File: src/rtl/meas_sequencer.sv
// Demodulation measurement sequencer: trigger, settle, capture judge flags,
// classify modulation and publish one registered result set per campaign.
module meas_sequencer #(
  parameter int IO_width   = 14,
  parameter int CNT_WIDTH  = 32,
  parameter int SETTLE_NUM = 36000,
  parameter int HOLD_NUM   = 18000,
  parameter int PSK_DL     = 20
) (
  input  logic                       clk,
  input  logic                       rst,
  input  logic                       start,
  input  logic                       auto_en,
  input  logic                       abort,
  input  logic                       A_const,
  input  logic                       A_square,
  input  logic                       Freq_const,
  input  logic                       Freq_square,
  input  logic signed [IO_width-1:0] A_max,
  input  logic signed [IO_width-1:0] A_min,
  input  logic signed [IO_width-1:0] A_edge_interv_homo,
  input  logic signed [IO_width-1:0] A_freq,
  input  logic signed [IO_width-1:0] F_freq,
  output logic                       meas_trig,
  output logic                       busy,
  output logic [2:0]                 mod_type,
  output logic signed [IO_width-1:0] mod_freq,
  output logic signed [IO_width:0]   amp_pp,
  output logic                       result_valid
);

  typedef enum logic [2:0] {IDLE, TRIG, WAIT, CAPTURE, DONE} state_t;

  localparam logic [2:0] MT_CW = 3'd0, MT_AM = 3'd1, MT_ASK = 3'd2,
                         MT_FM = 3'd3, MT_FSK = 3'd4, MT_PSK = 3'd5,
                         MT_UNK = 3'd7;

  localparam logic [CNT_WIDTH-1:0] SETTLE_TC = CNT_WIDTH'(SETTLE_NUM - 1);
  localparam logic [CNT_WIDTH-1:0] HOLD_TC   = CNT_WIDTH'(HOLD_NUM - 1);
  localparam logic signed [IO_width-1:0] PSK_TH = IO_width'(PSK_DL);

  state_t                      state;
  logic [CNT_WIDTH-1:0]        wait_cnt;
  logic [CNT_WIDTH-1:0]        gap_cnt;
  logic [2:0]                  cls;
  logic signed [IO_width-1:0]  freq_sel;
  logic signed [IO_width:0]    amp_d;

  // Sign-extend both operands first so the difference cannot wrap.
  assign amp_d = $signed({A_max[IO_width-1], A_max}) - $signed({A_min[IO_width-1], A_min});

  // Priority classifier: first matching rule wins.
  always_comb begin
    cls      = MT_UNK;
    freq_sel = '0;
    if (A_const && Freq_const) begin
      cls = MT_CW;
    end else if (!A_const && A_square && (A_edge_interv_homo < PSK_TH)) begin
      cls      = MT_PSK;
      freq_sel = A_freq;
    end else if (!A_const && A_square) begin
      cls      = MT_ASK;
      freq_sel = A_freq;
    end else if (!A_const && Freq_const) begin
      cls      = MT_AM;
      freq_sel = A_freq;
    end else if (A_const && !Freq_const && Freq_square) begin
      cls      = MT_FSK;
      freq_sel = F_freq;
    end else if (A_const && !Freq_const) begin
      cls      = MT_FM;
      freq_sel = F_freq;
    end
  end

  always_ff @(posedge clk) begin
    if (rst) begin
      state        <= IDLE;
      wait_cnt     <= '0;
      gap_cnt      <= '0;
      meas_trig    <= 1'b0;
      busy         <= 1'b0;
      result_valid <= 1'b0;
      mod_type     <= MT_UNK;
      mod_freq     <= '0;
      amp_pp       <= '0;
    end else begin
      meas_trig    <= 1'b0;
      result_valid <= 1'b0;
      case (state)
        IDLE: begin
          if (start || (auto_en && gap_cnt == HOLD_TC)) begin
            state     <= TRIG;
            meas_trig <= 1'b1;
            busy      <= 1'b1;
            gap_cnt   <= '0;
          end else if (auto_en) begin
            gap_cnt <= gap_cnt + 1'b1;
          end else begin
            gap_cnt <= '0;
          end
        end
        TRIG: begin
          wait_cnt <= '0;
          if (abort) begin
            state <= IDLE;
            busy  <= 1'b0;
          end else begin
            state <= WAIT;
          end
        end
        WAIT: begin
          if (abort) begin
            state <= IDLE;
            busy  <= 1'b0;
          end else if (wait_cnt == SETTLE_TC) begin
            state <= CAPTURE;
          end else begin
            wait_cnt <= wait_cnt + 1'b1;
          end
        end
        CAPTURE: begin
          if (abort) begin
            state <= IDLE;
            busy  <= 1'b0;
          end else begin
            // Results land together with the valid pulse during DONE.
            state        <= DONE;
            mod_type     <= cls;
            mod_freq     <= freq_sel;
            amp_pp       <= amp_d;
            result_valid <= 1'b1;
          end
        end
        DONE: begin
          state   <= IDLE;
          busy    <= 1'b0;
          gap_cnt <= '0;
        end
        default: begin
          state <= IDLE;
          busy  <= 1'b0;
        end
      endcase
    end
  end

endmodule

File: config.mk
export PLATFORM = ihp-sg13g2
export DESIGN_NAME = meas_sequencer
export DESIGN_NICKNAME = d
export VERILOG_FILES = /design/src/rtl/meas_sequencer.sv
export SDC_FILE = /design/constraint.sdc
export NUM_CORES = 1
export LEC_CHECK = 0
export BUFFER_PORTS_ARGS = -buffer_cell sg13g2_buf_2
export CORE_ASPECT_RATIO = 1.25
export CORE_MARGIN = 25
export CORE_UTILIZATION = 37
export CTS_BUF_LIST = sg13g2_buf_4 sg13g2_buf_8
export DETAILED_ROUTE_END_ITERATION = 6
export GPL_ROUTABILITY_DRIVEN = 0
export SLEW_MARGIN = 25
export SYNTH_ARGS = -nofsm -noshare
export SYNTH_HDL_FRONTEND = slang
export SYNTH_SLANG_ARGS = --single-unit
File: constraint.sdc
create_clock -name clk -period 1.9 [get_ports clk]
set_input_delay 0.38 -clock clk [delete_from_list [all_inputs] [get_ports clk]]
set_output_delay 0.38 -clock clk [all_outputs]
set_load 0.01 [all_outputs]
### After elaboration in Yosys (flattened, before gate mapping)

Index checks and enable logic that the tools add are counted.

* reduce and logical (&&, ||, !) cells: 20
* $add $sub $neg: 3
* multiplexer cells: 29
* bitwise operators: 3
* order comparisons: 1
* eq/ne operators: 11

Operators with widths (number)
* $mux 32: 4
* $pmux 32 s2: 2
* $mux 14: 6
* $add 32x1->32 const B: 2
* $eq 32x15->1 const B: 1
* $eq 32x16->1 const B: 1
* $mux 3: 10
* $sub 14x14->15: 1
* $lt 14x6->1 const B: 1
* $pmux 3 s4: 1
* $logic_and 1x1->1: 7
* $eq 3x2->1 const B: 2
* $ne 2x2->1 const B: 3
* $reduce_and 2->1: 3
* $mux 1: 4
* $reduce_bool 2->1: 2
* $reduce_or 2->1: 2
* $eq 3x1->1 const B: 1
* $eq 3x3->1 const B: 1
* $logic_not 3->1: 1
* $ne 3x3->1 const B: 1
* $not 1->1: 3
* $reduce_and 3->1: 1
* $reduce_or 3->1: 1
* other kinds (5): 6

* output and inout port bits: 35
* input port bits: 79
* register bits: 102
* logic and storage cells: 76

### Logic depth before layout (Yosys ltp)

Gate-level depths: netlist of run 1.

* word-level depth: 8
* depth in mapped cells: 12
* gate-level depth less buffers: 10

### Worst setup path before layout of run 1

Ideal clock, no wire load.

* kind: input to register
* start: in A_min[0]
* end: reg amp_pp[13]
* path buffers: 1
* slack: -0.004 ns
* data arrival time: 1.776 ns
* library setup time: 0.128 ns
* stages on the path: 11
* required time: 1.772 ns
* path through: nor2b_1 > buf_1 > a221oi_1 > nand4_1 > a221oi_1 > nor4_1 > nor3_1 > a221oi_1 > nor3_1 > xnor2_1 > a21oi_1

* longest elaborated chain between the ends: 1

Ends and longest elaborated chain
* start, declared: RTL line 20 `input logic signed [IO_width-1:0] A_min,`
* $sub 14x14->15: RTL line 50 `assign amp_d = $signed({A_max[IO_width-1], A_max}) - $signed({A_min[IO_width-1], A_min});`
* end signal, assigned: RTL line 131 `amp_pp <= amp_d;`
* end, declared: RTL line 28 `output logic signed [IO_width:0] amp_pp,`

Every way passes these cells.
A chain may end at the register's enable or synchronous reset.

### Final worst setup path of run 1

* start: in A_min[1]
* end: reg amp_pp[13]

Same word-level chain as after synthesis.

==> results of run 1 <==
[what timing repair did]
action                                  in CTS  in global routing
gates resized for setup                      0                  4
setup buffers                                0                  5
endpoints found under the setup margin       0                 12
endpoints found under the hold margin        0                  0
[metal layers]
metal	track usage	routed length [um]
Metal2	0.151	10900
Metal4	0	429
Metal5	0	0
Metal3	0.0916	8530
[registers in the layout, indices dropped and copies added (netlist names)]
register	count
amp_pp	15
mod_type	3
wait_cnt	32
gap_cnt	32
meas_trig	1
state	3
mod_freq	14
result_valid	1
busy	1
[placed cells by master (no fill, tap or decap)]
cell type and instances:
and2_2 1, nand4_1 16, or3_1 3, xnor2_1 40, and3_2 2, xor2_1 36, nor4_1 18, nand3b_1 1
and2_1 21, or4_1 1, dfrbpq_1 102, nand2_1 44, nand3_1 23, a21oi_1 31, buf_2 112, nor3_2 2
or2_1 4, o21ai_1 23, nand2_2 1, nor2_1 116, and4_1 5, inv_1 34, buf_8 18, nor2b_1 24
nor3_1 33, a22oi_1 2, tiehi 102, and4_2 1, a221oi_1 20, a21o_1 2, nor4_2 2, nand2b_1 12
nor2_2 3, buf_1 69, and3_1 6
[power by group]
part / total, W / switching (W) / internal, W
clock network: 0.00119 / 0.000522 / 0.000668
logic: 0.000303 / 0.000167 / 0.000136
registers: 0.00291 / 0.00000555 / 0.00291
total: 0.00441 / 0.000695 / 0.00371
[critical path, cell delays in order]
cell,delay [ns]
buf_2,0.07
nor2b_1,0.08
a221oi_1,0.18
nand4_1,0.20
a221oi_1,0.25
nor4_1,0.11
nor3_2,0.20
a221oi_1,0.08
nor3_1,0.16
xnor2_1,0.12
a21oi_1,0.07
[cells by family after synthesis]
group	Yosys count
flops	102
buf+inv	59
xor+xnor	76
compound gates	78
other cells	1
simple gates	339
[area by class of cell]
type | count | area, um2 | area share
Multi-Input combinational cell | 493 | 4910 | 0.384
Timing Repair Buffer | 182 | 1540 | 0.121
Sequential cell | 102 | 5000 | 0.391
Tie cell | 102 | 740 | 0.0580
Clock inverter | 10 | 54.4 | 0.00426
Inverter | 24 | 131 | 0.0102
Clock buffer | 17 | 401 | 0.0314
[stage by stage]
stage	util	TNS (ns)	total power [W]	std cells
6_report	0.463	0	0.00441	930
5_1_grt	0.463	0	0.00456	930
4_1_cts	0.461	0	0.00445	925
3_5_place_dp	0.445	-0.260	0.00324	898
3_3_place_gp	0.445	-0.228	0.00324	898
2_1_floorplan	-	0	0.00312	756
[worst paths after layout]
check	from	endpoint	slack (ns)	cells after the start
worst max-delay path	A_min[1]	amp_pp[13]$_SDFFE_PP0P_	0.13	11
worst max register to register	gap_cnt[2]$_SDFFE_PP0P_	gap_cnt[21]$_SDFFE_PP0P_	0.15	10
worst min-delay path	amp_pp[9]$_SDFFE_PP0P_	amp_pp[9]$_SDFFE_PP0P_	0.30	2
worst min register to register	amp_pp[9]$_SDFFE_PP0P_	amp_pp[9]$_SDFFE_PP0P_	0.30	2
==> results_dict.tcl, run 1 <==
set metrics [dict create \
    min_period_over_period 0.934 \
    numCtsBuffers 17 \
    power.density_nw_per_um2 345 \
    drive_above_1_share 0.153 \
    ant_nets 0 \
    vias_per_cell 5.32 \
    synth_top_area_frac 0.484 \
    outcome "finished, violations left" \
    yosys.area_share.simple 0.286 \
    ys_seq_area_frac 0.484 \
    grt_use_total 0.0590 \
    synthMuxAreaShare 0 \
    slew_headroom 0.878 \
    wl_per_cell_um 21.3 \
    cts.sinks 102 \
    synth_ff_type "dfrbpq_1" \
    worst_pin_slew_ns 0.305 \
    via_count 4950 \
    place_ws_ns -0.108 \
    cts_buffer_depth 2 \
    portBuffers 111 \
    cts_hold_buf 0 \
    grt_max_degree 17 \
    avgSynthCellArea_um2 15.8 \
    layout_min_cycle_time_ns 1.77 \
    synth_cell_types 33 \
    syn_inst 655 \
    cp.required_ns 2.01 \
    synth_xor_area_frac 0.107 \
    clk_pin_slew_ns 0.03 \
    n_tap_cell 0 \
    synth_compound_area_frac 0.0801 \
    synth.most_common_cell "nor2_1" \
    violations "max-fanout violations" \
    rsz0062_at_grt "false" \
    start_util 0.375 \
    synthTopCellsByArea "dfrbpq_1, nor2_1, xnor2_1" \
    slew_violations 0 \
    ir_drop_mv 6.77 \
    antenna_cells 0 \
    syn_area_um2 10300 \
    synth_comb_area_leader "simple AND/OR/NAND/NOR gates" \
    setup_ws_ns 0.125 \
    pin_count 114 \
    p_leak_nw 970 \
    post_dp_cell_area_um2 12300 \
    setup-violations-final 0 \
    stdcell_area_um2 12800 \
    drt-initial-drc-count 216 \
    ys_ff_latch 102 \
    cap_viol_max_count 0 \
    hold_slack_ns 0.297 \
    hp-class "flop to flop" \
    htreeDepth 4 \
    synth_top_cell_by_area "dfrbpq_1" \
    num_rows 49 \
    cts_root_buffer "buf_8" \
    arrival_ns 1.89 \
    fin_worst_skew_ns 0.00353 \
    grt_overflow_total 0 \
    die_h_um 237 \
    drv_fanout 1 \
    achievable-frequency_mhz 563 \
    final_nets 1001 \
    worstSetupStartpointType "primary input" \
    dr.pass1.iters 4 \
    nFillCells 1708 \
    hold_viol 0 \
    syn_to_final_growth_pct 23.7 \
    grt_pass1_vias 5067 \
    grt_pass1_wl_um 31900 \
    antenna_found_initial 0 \
    synth_commonest_cells "nor2_1, dfrbpq_1, nand2_1" \
    drcViolationCount 0 \
    cp_max_fo 4 \
    endpoint_kind "flop" \
    cts_tree "done" \
    critPathKind "primary input to flop" \
    die_x_um 199 \
    clk_latency_ns 0.23 \
    wirelength_um 19900 \
    dieArea_um2 47200 \
    core_um2 27600 \
    hpwl_um 16400 \
    yosysWarnings 1 \
]
Note: power is estimated with default switching activity, not from simulation.
==> inputs of run 2 (changes only) <==
--- a/config.mk
+++ b/config.mk
@@ -11,7 +11,6 @@
 export CORE_UTILIZATION = 37
 export CTS_BUF_LIST = sg13g2_buf_4 sg13g2_buf_8
 export DETAILED_ROUTE_END_ITERATION = 6
-export GPL_ROUTABILITY_DRIVEN = 0
 export SLEW_MARGIN = 25
 export SYNTH_ARGS = -nofsm -noshare
 export SYNTH_HDL_FRONTEND = slang
==> constraint.sdc (replaced) <==
create_clock -name clk -period 1.9 [get_ports clk]
set_input_delay 0.19 -clock clk [delete_from_list [all_inputs] [get_ports clk]]
set_output_delay 0.19 -clock clk [all_outputs]
set_load 0.01 [all_outputs]
==> results_dict.tcl, run 2 (synthesized netlist as in run 1, its figures left out) <==
set metrics [dict create \
    outcome "finished, violations left" \
    violations "max-fanout violations" \
    ant_nets 0 \
    arrival_ns 1.86 \
    n_tap_cell 0 \
    p_leak_nw 978 \
    antenna_cells 0 \
    dieArea_um2 47200 \
    critPathKind "flop to flop" \
    wl_per_cell_um 21.7 \
    dr.pass1.iters 4 \
    layout_common_cells "nor2_1, buf_2, tiehi" \
    layout_min_cycle_time_ns 1.75 \
    hpwl_um 16000 \
    worstSetupStartpointType "flop" \
    hold_end "state[1]$_SDFFE_PP0P_" \
    setup-tns-final_ns 0 \
    power_switching_w 0.000704 \
    portBuffers 111 \
    wirelength_um 19800 \
    achievable-frequency_mhz 573 \
    clk_pin_slew_ns 0.03 \
    cp.required_ns 2.02 \
    dr_wl_metal4_um 140 \
    pwr-share-comb 0.066 \
    die_x_um 199 \
    slowest_stage "dfrbpq_2" \
    slew_headroom 0.838 \
    dp.cells 878 \
    pwr-share-seq 0.661 \
    crit_path_frequent_cell "nand4_1" \
    setup-violations-final 0 \
    hold_slack_ns 0.117 \
    power.density_nw_per_um2 350 \
    clk_latency_ns 0.24 \
    htreeDepth 4 \
    via_count 4749 \
    rr_startpoint "gap_cnt[2]$_SDFFE_PP0P_" \
    cts_tree "done" \
    power_frac_clock 0.273 \
    drive_above_1_share 0.158 \
    multi_input_area_um2 4890 \
    cts_root_buffer "buf_8" \
    slew_violations 0 \
    grt_pass1_wl_um 31200 \
    cp_cell_sequence "and4_1 -> nand4_1 -> nor4_2 -> and4_2 -> and3_2 -> nand2_1 -> nor2_2 -> nand4_1 -> xor2_1 -> nor2_1" \
    fin_cells 909 \
    vias_per_cell 5.22 \
    seq_area_um2 5000 \
    hold_viol 0 \
    worst_pin_slew_ns 0.406 \
    pin_count 114 \
    top_layer_used "Metal4" \
    die_h_um 237 \
    wl_metal2_um 11200 \
    worst-r2r-setup-slack_ns 0.15 \
    cap_viol_max_count 0 \
    slowest_delay_ns 0.20 \
    endpoint_kind "flop" \
    start_util 0.375 \
    r2r_end "gap_cnt[28]$_SDFFE_PP0P_" \
    netSwitchingFraction 0.160 \
    antenna_found_initial 0 \
    drcViolationCount 0 \
    numCtsBuffers 17 \
    grt_overflow_total 0 \
    grt_pass1_vias 4964 \
    min_path_cells 2 \
    fin_worst_skew_ns 0.00832 \
    final_common_cell "nor2_1" \
    ir_drop_mv 4.54 \
    gp_routability_congestion 0.580 \
    rsz0062_at_grt "false" \
    r2r_cells 10 \
    reg.largest.list "gap_cnt: 32 flops, wait_cnt: 32 flops, amp_pp: 15 flops" \
    dr_wl_metal3_um 8440 \
    syn_to_final_growth_pct 22.1 \
    grt_max_degree 17 \
    cts_buffer_depth 2 \
    cts.sinks 102 \
    p_int_w 0.00370 \
    drv_fanout 1 \
    core_um2 27600 \
    cp_max_fo 4 \
    hp-start "abort" \
    final_nets 980 \
    num_rows 49 \
    nFillCells 1707 \
    min_period_over_period 0.919 \
    drt-initial-drc-count 219 \
    grt_use_total 0.0581 \
    hp-class "primary input to flop" \
]
-- run 2: worst max-delay path, delay by kind of cell, from the launching register on --
| family | cells | cell delay, ns |
|---|---|---|
| and+or+nand+nor | 9 | 1.30 |
| DFF | 1 | 0.20 |
| xor gates and xnor gates | 1 | 0.12 |
-- run 2: through the flow --
stage	util	power (W)	setup slack [ns]	cell area (um2)
finish	0.457	0.00441	0.155	12600
global route	0.457	0.00457	0.00897	12600
detailed placement	0.440	0.00323	0.0121	12100
CTS	0.456	0.00445	0.0656	12600
global placement	0.440	0.00323	0.0147	12100
floorplan	-	0.00312	0.0637	11100
-- run 2: final cells by class --
class / count / share of cell area
Clock buffer: 17 / 0.0318
Clock inverter: 10 / 0.00432
Inverter: 24 / 0.0104
Multi-Input combinational cell: 493 / 0.388
Sequential cell: 102 / 0.397
Tie cell: 102 / 0.0587
Timing Repair Buffer: 161 / 0.110
-- run 2: timing repair --
item / 4_1_cts / 5_1_grt
setup buffers: 0 / 4
hold buffers: 0 / 0
setup endpoints to repair: 0 / 12
gates resized for setup: 0 / 3
-- run 2: how the worst max path moves through the flow --
| stage | from | endpoint | slack (ns) | cells after the start |
|---|---|---|---|---|
| floorplan | state[0]$_SDFFE_PP0P_ | gap_cnt[20]$_SDFFE_PP0P_ | 0.06 | 12 |
| global placement | A_min[1] | amp_pp[13]$_SDFFE_PP0P_ | 0.01 | 12 |
| detailed placement | A_min[1] | amp_pp[13]$_SDFFE_PP0P_ | 0.01 | 12 |
| CTS | gap_cnt[1]$_SDFFE_PP0P_ | gap_cnt[28]$_SDFFE_PP0P_ | 0.07 | 10 |
| global route | gap_cnt[3]$_SDFFE_PP0P_ | gap_cnt[28]$_SDFFE_PP0P_ | 0.009 | 10 |
| finish | gap_cnt[2]$_SDFFE_PP0P_ | gap_cnt[28]$_SDFFE_PP0P_ | 0.15 | 10 |
-- run 2: routing by layer --
layer	up-vias	global-route usage
Metal1	2697	-
Metal2	2016	0.148
Metal3	36	0.0910
Metal4	0	0
Metal5	-	0
-- run 2: power groups by stage --
| stage | Sequential [W] | Clock [W] | Combinational (W) |
|---|---|---|---|
| final | 0.00291 | 0.00120 | 0.000293 |
| after global routing | 0.00291 | 0.00134 | 0.000329 |
| after global placement | 0.00294 | 0 | 0.000288 |
| after detailed placement | 0.00294 | 0 | 0.000290 |
| after floorplan | 0.00294 | 0 | 0.000181 |
| after CTS | 0.00291 | 0.00124 | 0.000291 |
